**config.mk**
```make
export PLATFORM = asap7
export DESIGN_NAME = dyt_fetch_ctrl
export DESIGN_NICKNAME = d
export VERILOG_FILES = /design/src/rtl/common_types.sv /design/src/rtl/dyt_fetch_skid.sv /design/src/rtl/dyt_fetch_ctrl.sv
export SDC_FILE = /design/constraint.sdc
export NUM_CORES = 1
export LEC_CHECK = 0
export BUFFER_PORTS_ARGS = -buffer_cell BUFx2_ASAP7_75t_R
export CORE_ASPECT_RATIO = 1.75
export CORE_MARGIN = 0.5
export CORE_UTILIZATION = 40
export CORNER = BC
export CTS_CLUSTER_SIZE = 10
export DETAILED_ROUTE_END_ITERATION = 8
export GPL_ROUTABILITY_DRIVEN = 0
export PLACE_DENSITY_LB_ADDON = 0.12
export SLEW_MARGIN = 30
export SYNTH_ARGS = -nofsm -noshare
export SYNTH_HDL_FRONTEND = slang
export SYNTH_SLANG_ARGS = --single-unit
```
**constraint.sdc**
```tcl
# times in ps, capacitances in fF
create_clock -name CLK -period 480 [get_ports CLK]
set_input_delay 120 -clock CLK [delete_from_list [all_inputs] [get_ports CLK]]
set_output_delay 120 -clock CLK [all_outputs]
set_load 5 [all_outputs]
```
**src/rtl/common_types.sv**
```systemverilog
// Shared types and constants for the fetch stage.
package common_types;

    typedef logic [31:0] word_t;

    typedef enum logic [1:0] {
        RST   = 2'd0,
        FETCH = 2'd1,
        HOLD  = 2'd2,
        DRAIN = 2'd3
    } fetch_state_t;

    localparam word_t RISCV_NOP = 32'h0000_0013;

    function automatic word_t word_align(input word_t a);
        return a & ~word_t'(32'd3);
    endfunction

endpackage

```
**src/rtl/dyt_fetch_skid.sv**
```systemverilog
// One-entry {instr, pc} holding buffer for a word fetched while decode is stalled.
// Registered output; load and clear take effect on the next rising edge, clear wins.
module dyt_fetch_skid
    import common_types::*;
(
    input  logic  clk,
    input  logic  rst,
    input  logic  load,
    input  logic  clear,
    input  word_t in_instr,
    input  word_t in_pc,
    output word_t instr,
    output word_t pc,
    output logic  valid
);

    always_ff @(posedge clk) begin
        if (rst || clear) begin
            valid <= 1'b0;
            instr <= RISCV_NOP;
            pc    <= '0;
        end else if (load) begin
            valid <= 1'b1;
            instr <= in_instr;
            pc    <= in_pc;
        end
    end

endmodule

```
**src/rtl/dyt_fetch_ctrl.sv**
```systemverilog
// Fetch sequencer: one-outstanding imem requests, skid buffer on stall, flush on redirect.
// Delivery is combinational in the ack cycle; a stalled word waits in the skid buffer.
module dyt_fetch_ctrl
    import common_types::*;
#(
    parameter word_t RESET_PC  = 32'h0000_0000,
    parameter word_t NOP_INSTR = RISCV_NOP
) (
    input  logic  CLK,
    input  logic  rst,
    output logic  imem_ren_o,
    output word_t imem_addr_o,
    input  word_t imem_rdata_i,
    input  logic  imem_ack_i,
    input  logic  stall_i,
    input  logic  redirect_i,
    input  word_t redirect_pc_i,
    output logic  ifid_en_o,
    output logic  ifid_flush_o,
    output word_t fetch_instr_o,
    output word_t fetch_pc_o,
    output word_t fetch_count_o
);

    fetch_state_t state, state_next;
    word_t        pc, pc_next;
    word_t        drain_addr, drain_addr_next;
    word_t        count;
    logic         count_inc;
    logic         skid_load, skid_clear, skid_valid;
    word_t        skid_instr, skid_pc;

    dyt_fetch_skid u_skid (
        .clk      (CLK),
        .rst      (rst),
        .load     (skid_load),
        .clear    (skid_clear),
        .in_instr (imem_rdata_i),
        .in_pc    (pc),
        .instr    (skid_instr),
        .pc       (skid_pc),
        .valid    (skid_valid)
    );

    always_ff @(posedge CLK) begin
        if (rst) begin
            state      <= RST;
            pc         <= RESET_PC;
            drain_addr <= RESET_PC;
            count      <= '0;
        end else begin
            state      <= state_next;
            pc         <= pc_next;
            drain_addr <= drain_addr_next;
            if (count_inc) count <= count + 32'd1;
        end
    end

    always_comb begin
        state_next      = state;
        pc_next         = pc;
        drain_addr_next = drain_addr;
        count_inc       = 1'b0;
        skid_load       = 1'b0;
        skid_clear      = 1'b0;
        imem_ren_o      = 1'b0;
        imem_addr_o     = pc;
        ifid_en_o       = 1'b0;
        ifid_flush_o    = 1'b0;
        fetch_instr_o   = NOP_INSTR;
        fetch_pc_o      = pc;

        case (state)
            RST: begin
                state_next = FETCH;
            end
            FETCH: begin
                imem_ren_o = 1'b1;
                if (imem_ack_i) begin
                    if (!stall_i) begin
                        ifid_en_o     = 1'b1;
                        fetch_instr_o = imem_rdata_i;
                        pc_next       = pc + 32'd4;
                        count_inc     = 1'b1;
                    end else begin
                        skid_load  = 1'b1;
                        state_next = HOLD;
                    end
                end
            end
            HOLD: begin
                if (!stall_i && skid_valid) begin
                    ifid_en_o     = 1'b1;
                    fetch_instr_o = skid_instr;
                    fetch_pc_o    = skid_pc;
                    pc_next       = pc + 32'd4;
                    count_inc     = 1'b1;
                    skid_clear    = 1'b1;
                    state_next    = FETCH;
                end
            end
            DRAIN: begin
                // pc already holds the redirect target; the bus keeps the stale address
                imem_ren_o  = 1'b1;
                imem_addr_o = drain_addr;
                if (imem_ack_i) state_next = FETCH;
            end
            default: state_next = RST;
        endcase

        if (redirect_i) begin
            ifid_flush_o  = 1'b1;
            ifid_en_o     = 1'b1;
            fetch_instr_o = NOP_INSTR;
            fetch_pc_o    = pc;
            count_inc     = 1'b0;
            skid_load     = 1'b0;
            skid_clear    = 1'b1;
            pc_next       = word_align(redirect_pc_i);
            case (state)
                FETCH: begin
                    if (imem_ack_i) begin
                        state_next = FETCH;
                    end else begin
                        state_next      = DRAIN;
                        drain_addr_next = pc;
                    end
                end
                DRAIN:   state_next = imem_ack_i ? FETCH : DRAIN;
                default: state_next = FETCH;
            endcase
        end
    end

    assign fetch_count_o = count;

endmodule
```
==> flow_summary.json, run 1 <==
{
  "core_area_um2": 302,
  "skew_ps": 5.28,
  "cp-end-kind": "output port",
  "tightest_slew_ps": 188,
  "route.vias.total": 9343,
  "max_freq_mhz": 2380,
  "syn-cell-area_um2": 122,
  "ios": 200,
  "antennaDiodeCount": 0,
  "syn_area_per_cell_um2": 0.125,
  "viasPerCell": 7.11,
  "critPathTopFamily": "simple AND/OR/NAND/NOR gates",
  "critPathKind": "primary input to output port",
  "dpl_cell_area_um2": 137,
  "rsz0062_at_grt": "false",
  "netlist_instances": 980,
  "p_total_uw": 1340,
  "clock_latency_ps": 61,
  "ctsResizeCount": 0,
  "hold_ws_ps": 39.9,
  "cap_violations": 0,
  "cts_hold_buf": 0,
  "p_int_uw": 996,
  "cts_tree": "done",
  "first_global_vias": 8625,
  "port_buffers": 193,
  "synth_top_flop_cell": "DFFHQNx1",
  "ys_async_sr_fraction_pct": 0,
  "grt_start_max_net_pins": 94,
  "switching_share_pct": 25.6,
  "grt_first_pass_wirelength_mm": 4.37,
  "wl_per_cell_um": 2.18,
  "synth-seq-cells": 157,
  "initial_core_util_pct": 40.5,
  "nNetsFinal": 1201,
  "pwr-share-comb_pct": 13.3,
  "cts_setup_buffers": 0,
  "synth-seq-area-share_pct": 37.4,
  "reg2reg_depth": 6,
  "dieArea_um2": 343,
  "synth_cell_types": 37,
  "fin_crit_sh_pct": 87.4,
  "finalSetupViolations": 0,
  "tns_ps": 0,
  "hold_depth": 1,
  "crit_slowest_cell": "OR3x1",
  "die_w_um": 14.2,
  "clkTransAtPathRegs_ps": 11,
  "period_needed_ps": 419,
  "cts_sinks": 157,
  "firstDrtPassIters": 4,
  "dp_hpwl_mm": 2.00,
  "slew_headroom_pct": 41.2,
  "p_seq_share_pct": 39.7,
  "worstPathMaxFanout": 47,
  "antenna_left": 0,
  "final_area_um2": 145,
  "cts_root_buffer": "BUFx8",
  "dieHeight_um": 24.1,
  "synth_warnings": 1,
  "crit_chain": "BUFx2, OR2x2, OR3x1, NOR2x2, BUFx6f, AO22x1, BUFx2",
  "finalMaxSlewViolations": 0,
  "status": "finished, final reports clean",
  "rows": 85,
  "leakage_uw": 0.0956,
  "wirelength_mm": 2.86,
  "grt_remaining_overflow": 0,
  "drc": 0,
  "critPathArrivalTime_ps": 299,
  "critPathBufInv": 3,
  "cts_buffers": 17,
  "clk_path_buf_depth": 2,
  "min_path_type": "flop to flop",
  "power_switching_uw": 342,
  "crit_cells": 7,
  "worstPathRequired_ps": 360,
  "p_per_area_nw_per_um2": 9250,
  "hold_viol": 0,
  "vdd_drop_max_v": 0.00376,
  "drive_gt1_share_pct": 43.8,
  "area_growth_pct": 18.2,
  "cp_common_cell": "BUFx2",
  "drtIter0Drc": 175,
  "clkPwrFrac_pct": 47.0,
  "worst_setup_path_start_kind": "primary input",
  "h-tree-depth": 4,
  "cpPeakStageDelay_ps": 32,
  "grt_usage_pct": 10.1
}
## power groups by stage
stage | clock, µW | sequential (µW) | combinational, µW
finish | 628 | 532 | 178
detailed placement | 0 | 545 | 178
floorplan | 0 | 542 | 137
global placement | 0 | 545 | 178
global route | 649 | 532 | 186
CTS | 635 | 532 | 179
## cells in the mapped netlist (3+ instances only)
cell type / instances / area (µm²)
DFFHQNx1: 157 / 45.8
XNOR2x2: 20 / 3.21
AO32x1: 12 / 1.40
OA211x2: 94 / 11.0
OR5x1: 13 / 1.52
AO22x1: 45 / 5.90
OR2x2: 24 / 2.10
AO222x2: 4 / 0.700
AND3x1: 27 / 2.36
NAND2x1: 164 / 14.3
BUFx2: 73 / 5.32
NOR2x1: 18 / 1.57
INVx1: 105 / 4.59
OR4x1: 17 / 1.74
AOI21x1: 3 / 0.350
AND2x2: 25 / 2.19
OA21x2: 82 / 8.37
OR3x1: 41 / 3.59
OAI21x1: 17 / 1.98
AND5x1: 3 / 0.350
OR4x2: 3 / 0.350
AO21x1: 15 / 1.31
## per-stage QoR
step,instances,utilization (%),setup slack [ps]
floorplan,983,-,88.9
global placement,1283,45.4,65.7
detailed placement,1283,45.4,64.3
CTS,1314,47.8,63.1
global route,1314,47.8,50.9
finish,1314,47.8,60.7
## per-layer routing
layer / up-vias / track usage, % / wire [µm]
M1: 3688 / - / -
M2: 5054 / 21.4 / 1060
M3: 499 / 21.4 / 1490
M4: 102 / 3.25 / 234
M5: 0 / 3.01 / 79
M6: 0 / 0 / 0
M7: - / 0 / 0
## layout by cell type (no fill, tap or decap), types with 20 or more instances in the layout
cell / count
NAND2x1: 164
XNOR2x2: 20
AND2x2: 25
OR2x2: 24
AO22x1: 45
DFFHQNx1: 157
AND3x1: 27
OA211x2: 94
OR3x1: 40
OA21x2: 82
INVx1: 104
BUFx2: 193
## sequential cells by signal, summed over array words and instances, names as in the netlist
name and count:
drain_addr 30, fetch_count_o 32, pc 30, state 2, u_skid.instr 32, u_skid.pc 30, u_skid.valid 1
## layout make-up
type | count | area (µm²)
Tie cell | 4 | 0.175
Timing Repair Buffer | 206 | 15.4
Fill cell | 1634 | 158
Sequential cell | 157 | 45.8
Multi-Input combinational cell | 640 | 66.4
Clock inverter | 6 | 0.539
Clock buffer | 25 | 6.71
Inverter | 106 | 4.67
Tap cell | 170 | 4.96
## worst reg2reg max path: stages, from the launching register on
cell and delay (ps):
DFFHQNx1 51, INVx1 28, OR3x1 38, OR3x4 64
BUFx3 56, NAND2x1 28, OA211x2 21
## cell families after synthesis
kind of cell | share of synthesized area [%]
AND/OR/NAND/NOR | 25.2
AO/OA/AOI/OAI | 26.2
buffers and inverters | 8.41
flip-flops | 37.4
XOR/XNOR | 2.76
other | 0.0358
## final timing paths
kind,startpoint,endpoint,slack [ps]
worst max-delay path,stall_i,fetch_instr_o[21],61
worst min-delay path,u_skid.valid,u_skid.valid,40
worst max register to register,state[1],u_skid.pc[10],182
worst min register to register,u_skid.valid,u_skid.valid,40
Note: power is estimated with default switching activity, not from simulation.
==> inputs of run 2 (changes only) <==
--- a/config.mk
+++ b/config.mk
@@ -17,4 +17,6 @@
 export SLEW_MARGIN = 30
 export SYNTH_ARGS = -nofsm -noshare
 export SYNTH_HDL_FRONTEND = slang
+export SYNTH_HIERARCHICAL = 1
+export SYNTH_MINIMUM_KEEP_SIZE = 0
 export SYNTH_SLANG_ARGS = --single-unit
==> run 2 against run 1 <==
Compared with the run above: clock power decreased by 6.8%; synthesized area up 3.2%; critical endpoint is now fetch_pc_o[26]; sequential share of layout area about the same; clock skew fell by 1.4 ps; highest routed layer unchanged.
==> flow_summary.json, run 2 <==
{
  "status": "finished, final reports clean",
  "drtIter0Drc": 268,
  "hold_viol": 0,
  "drive_gt1_share_pct": 39.5,
  "wl_per_cell_um": 2.23,
  "grt_first_pass_wirelength_mm": 4.66,
  "synth_top_flop_cell": "DFFHQNx1",
  "synth.top_cell.area_share_pct": 36.7,
  "grt_remaining_overflow": 0,
  "slew_headroom_pct": 58.0,
  "core_area_um2": 311,
  "final_cells": 1358,
  "ios": 200,
  "yosysTopAreaCell": "DFFHQNx1",
  "mostFrequentLayoutCells": "BUFx2, DFFHQNx1, NAND2x1",
  "fin_ws_ps": 49.3,
  "final_common_cell": "BUFx2",
  "yosys.area_share.simple_pct": 24.5,
  "synth-seq-area-share_pct": 36.7,
  "synth_cell_types": 38,
  "period_needed_ps": 431,
  "cts_sinks": 159,
  "worst_setup_path_start_kind": "primary input",
  "synth_commonest_cells": "DFFHQNx1, NAND2x1, INVx1",
  "skew_ps": 3.91,
  "synth_compound_area_share_pct": 25.5,
  "cts_tree": "done",
  "initial_core_util_pct": 40.6,
  "synth_comb_area_leader": "compound AO/OA/AOI/OAI gates",
  "rsz0062_at_grt": "false",
  "wirelength_mm": 3.03,
  "min_path_type": "flop to flop",
  "cts_hold_buf": 0,
  "syn-cell-area_um2": 126,
  "cts_root_buffer": "BUFx8",
  "h-tree-depth": 4,
  "die_w_um": 14.4,
  "dp_hpwl_mm": 2.15,
  "area_growth_pct": 16.1,
  "antennaDiodeCount": 0,
  "worstPathMaxFanout": 62,
  "synthAdderAreaFrac_pct": 0,
  "cp-end-kind": "output port",
  "grt_start_max_net_pins": 86,
  "critPathKind": "primary input to output port",
  "ys_async_sr_fraction_pct": 0,
  "synth-seq-cells": 159,
  "finalMaxSlewViolations": 0,
  "grt_usage_pct": 10.4,
  "clock_latency_ps": 59,
  "nNetsFinal": 1248,
  "synth_xor_area_share_pct": 2.42,
  "cap_violations": 0,
  "syn_area_per_cell_um2": 0.123,
  "rows": 86,
  "netlist_instances": 1029,
  "synth_warnings": 33,
  "clk_path_buf_depth": 2,
  "route.vias.total": 9808,
  "antenna_left": 0,
  "p_per_area_nw_per_um2": 8750,
  "dp.cells": 1332,
  "critPathArrivalTime_ps": 311,
  "tns_ps": 0,
  "vdd_drop_max_v": 0.00376,
  "num-fill-cells": 1693,
  "clkTransAtPathRegs_ps": 10,
  "finalSetupViolations": 0,
  "firstDrtPassIters": 4,
  "synthTopCellsByArea": "DFFHQNx1, NAND2x1, OA211x2",
  "ctsResizeCount": 0,
  "tightest_slew_ps": 135,
  "drc": 0,
  "worstPathRequired_ps": 360,
  "port_buffers": 195,
  "place_ws_ps": 60.0,
  "cts_buffers": 17,
  "cts_setup_buffers": 0,
  "dieHeight_um": 24.5,
  "dieArea_um2": 354,
  "leakage_uw": 0.0952,
  "fin_crit_sh_pct": 89.7,
  "max_freq_mhz": 2320,
  "viasPerCell": 7.22,
  "first_global_vias": 8952,
  "yosysMostFrequentCell": "DFFHQNx1"
}
[run 2: cell count changes after synthesis, sizes merged, moves of 21 or more]
cell   before  now
AND3       28   57
OA21       82   48
AO22       45   13
AO32       12   38
AO21       16   46
INV       106  143
NAND2     164  143
[run 2: critical path, stage by stage]
cell	delay (ps)
BUFx2	18
INVx1	14
AND4x1	27
BUFx3	45
AND3x1	26
AO21x1	14
BUFx2	20
[run 2: metrics by stage]
stage	util, %	hold WS, ps	area [µm²]	power (µW)
5_1_grt	47.1	47.8	147	1310
3_3_place_gp	45.0	44.7	140	711
4_1_cts	47.1	45.7	147	1290
2_1_floorplan	-	43.7	126	671
6_report	47.1	45.9	147	1280
3_5_place_dp	45.0	45.1	140	711
[run 2: worst paths after layout]
| kind | start | end | slack (ps) | depth (start not counted) |
|---|---|---|---|---|
| worst max-delay path | stall_i | fetch_pc_o[26] | 49 | 7 |
| worst min-delay path | pc[31] | pc[31] | 46 | 2 |
| worst max register to register | state[0] | u_skid/pc[19] | 185 | 6 |
| worst min register to register | pc[31] | pc[31] | 46 | 2 |
[run 2: cells by family (layout without fill, tap and decap cells)]
family                    Yosys count  in the layout
DFF                               159            159
buffers and inverters             225            379
and+or+nand+nor                   340            340
xor gates and xnor gates           19             19
other                               1              4
AOI/OAI and AO/OA                 285            285
[run 2: area by class of cell]
type | instances | area [µm²] | area share [%]
Multi-Input combinational cell | 644 | 66.3 | 45.2
Sequential cell | 159 | 46.4 | 31.6
Timing Repair Buffer | 210 | 15.8 | 10.8
Clock buffer | 26 | 6.53 | 4.46
Inverter | 143 | 6.36 | 4.34
Tap cell | 172 | 5.02 | 3.42
Tie cell | 4 | 0.175 | 0.119
[run 2: metal layers]
layer / GRT usage, % / wire, µm / part of all wire (%)
M2: 21.9 / 1140 / 37
M3: 22.4 / 1580 / 52
M4: 3.22 / 242 / 8.0
M5: 2.94 / 77 / 2.5
M6: 0 / 0 / 0
M7: 0 / 0 / 0
[run 2: where the power goes]
part / internal, µW / switching (µW)
logic: 69.7 / 93.0
registers: 521 / 14.2
clock network: 379 / 206
total: 970 / 313
==> inputs of run 3 (changes only) <==
--- a/config.mk
+++ b/config.mk
@@ -14,6 +14,7 @@
 export DETAILED_ROUTE_END_ITERATION = 8
 export GPL_ROUTABILITY_DRIVEN = 0
 export PLACE_DENSITY_LB_ADDON = 0.12
+export RECOVER_POWER = 50
 export SLEW_MARGIN = 30
 export SYNTH_ARGS = -nofsm -noshare
 export SYNTH_HDL_FRONTEND = slang
==> run 3 against run 2 <==
Compared with the run above: first-iteration DRC count fell by 8.2%; die area did not move; register-to-register slack got worse by 57 ps; highest routed layer unchanged; sequential share of layout area rose by 0.057 points; final cell count did not move; cell area fell by 0.18%; worst hold slack barely moved.
==> flow_summary.json, run 3 (same netlist as run 2, synthesis figures left out) <==
{
  "status": "finished, final reports clean",
  "drtIter0Drc": 246,
  "rsz0062_at_grt": "false",
  "cts_tree": "done",
  "p_per_area_nw_per_um2": 8770,
  "firstDrtPassIters": 4,
  "worst_setup_path_start_kind": "primary input",
  "tightest_slew_ps": 230,
  "critPathArrivalTime_ps": 309,
  "cts_sinks": 159,
  "mostFrequentLayoutCells": "BUFx2, DFFHQNx1, NAND2x1",
  "dp_hpwl_mm": 2.15,
  "fin_crit_sh_pct": 89.4,
  "initial_core_util_pct": 40.6,
  "grt_remaining_overflow": 0,
  "cts_root_buffer": "BUFx8",
  "antennaDiodeCount": 0,
  "dieArea_um2": 354,
  "p_total_uw": 1280,
  "rows": 86,
  "cts_hold_buf": 0,
  "grt_start_max_net_pins": 86,
  "h-tree-depth": 4,
  "period_needed_ps": 429,
  "clk_path_buf_depth": 2,
  "dieHeight_um": 24.5,
  "ios": 200,
  "drc": 0,
  "clock_latency_ps": 59,
  "num-fill-cells": 1702,
  "tns_ps": 0,
  "worstPathRequired_ps": 360,
  "finalMaxSlewViolations": 0,
  "min_path_type": "flop to flop",
  "cts_setup_buffers": 0,
  "antenna_left": 0,
  "finalSetupViolations": 0,
  "cts_buffers": 17,
  "worstPathMaxFanout": 62,
  "leakage_uw": 0.0946,
  "ctsResizeCount": 0,
  "viasPerCell": 7.20,
  "grt_usage_pct": 10.4,
  "max_freq_mhz": 2330,
  "core_area_um2": 311,
  "nNetsFinal": 1248,
  "hold_ws_ps": 45.9,
  "port_buffers": 195,
  "area_growth_pct": 15.8,
  "cp-end-kind": "output port",
  "wl_per_cell_um": 2.23,
  "route.vias.total": 9784,
  "grt_first_pass_wirelength_mm": 4.66,
  "die_w_um": 14.4,
  "cap_violations": 0,
  "drive_gt1_share_pct": 39.1,
  "slew_headroom_pct": 28.2,
  "wirelength_mm": 3.03,
  "final_common_cell": "BUFx2",
  "vdd_drop_max_v": 0.00375,
  "critPathKind": "primary input to output port",
  "first_global_vias": 8952,
  "skew_ps": 3.97,
  "hold_viol": 0,
  "clkTransAtPathRegs_ps": 9
}
## run 3: cell types whose count changed in the layout (fill, tap and decap cells not counted)
cell	change
BUFx2	+5
BUFx6f	-1
INVx1	+2
INVx2	-1
OR4x1	+2
NAND2x2	-1
OR4x2	-2
NAND2x1	+1
INVx3	-1
BUFx3	-4
## run 3: worst max-delay path: stages
cell	delay [ps]
BUFx2	18
INVx1	14
AND4x1	27
BUFx3	45
AND3x1	26
AO21x1	14
BUFx2	21
## run 3: worst paths after layout
path	startpoint	cells after the start	to	slack, ps
setup reg to reg	state[0]	7	u_skid/instr[17]	129
setup / recovery	stall_i	7	fetch_pc_o[20]	51
hold / removal	pc[31]	2	pc[31]	46
hold reg to reg	pc[31]	2	pc[31]	46
## run 3: area by class of cell
cell class	instances	area, µm²	area share [%]
Multi-Input combinational cell	644	66.2	45.3
Tie cell	4	0.175	0.120
Inverter	143	6.31	4.31
Tap cell	172	5.02	3.43
Sequential cell	159	46.4	31.7
Clock buffer	26	6.53	4.46
Timing Repair Buffer	210	15.7	10.7
## run 3: layer usage
| layer | GRT usage [%] | routed length [µm] | up-vias |
|---|---|---|---|
| M7 | 0 | 0 | - |
| M6 | 0 | 0 | 0 |
| M5 | 2.94 | 77 | 0 |
| M3 | 22.4 | 1580 | 484 |
| M4 | 3.22 | 249 | 82 |
| M1 | - | - | 3862 |
| M2 | 21.9 | 1120 | 5356 |
## run 3: metrics by stage
step                      utilization (%)  area, µm²  instances  setup WS (ps)
after floorplan                         -        126       1032            122
after global placement               45.0        140       1332           59.7
after detailed placement             45.0        140       1332           60.0
after CTS                            47.1        147       1358           53.8
after global routing                 47.1        146       1358           42.5
final                                47.1        146       1358           50.9
## run 3: where the power goes
group	switching [µW]	internal, µW	leakage, µW
clock network	206	379	0.00640
registers	14.2	521	0.0259
logic	92.6	70.5	0.0622
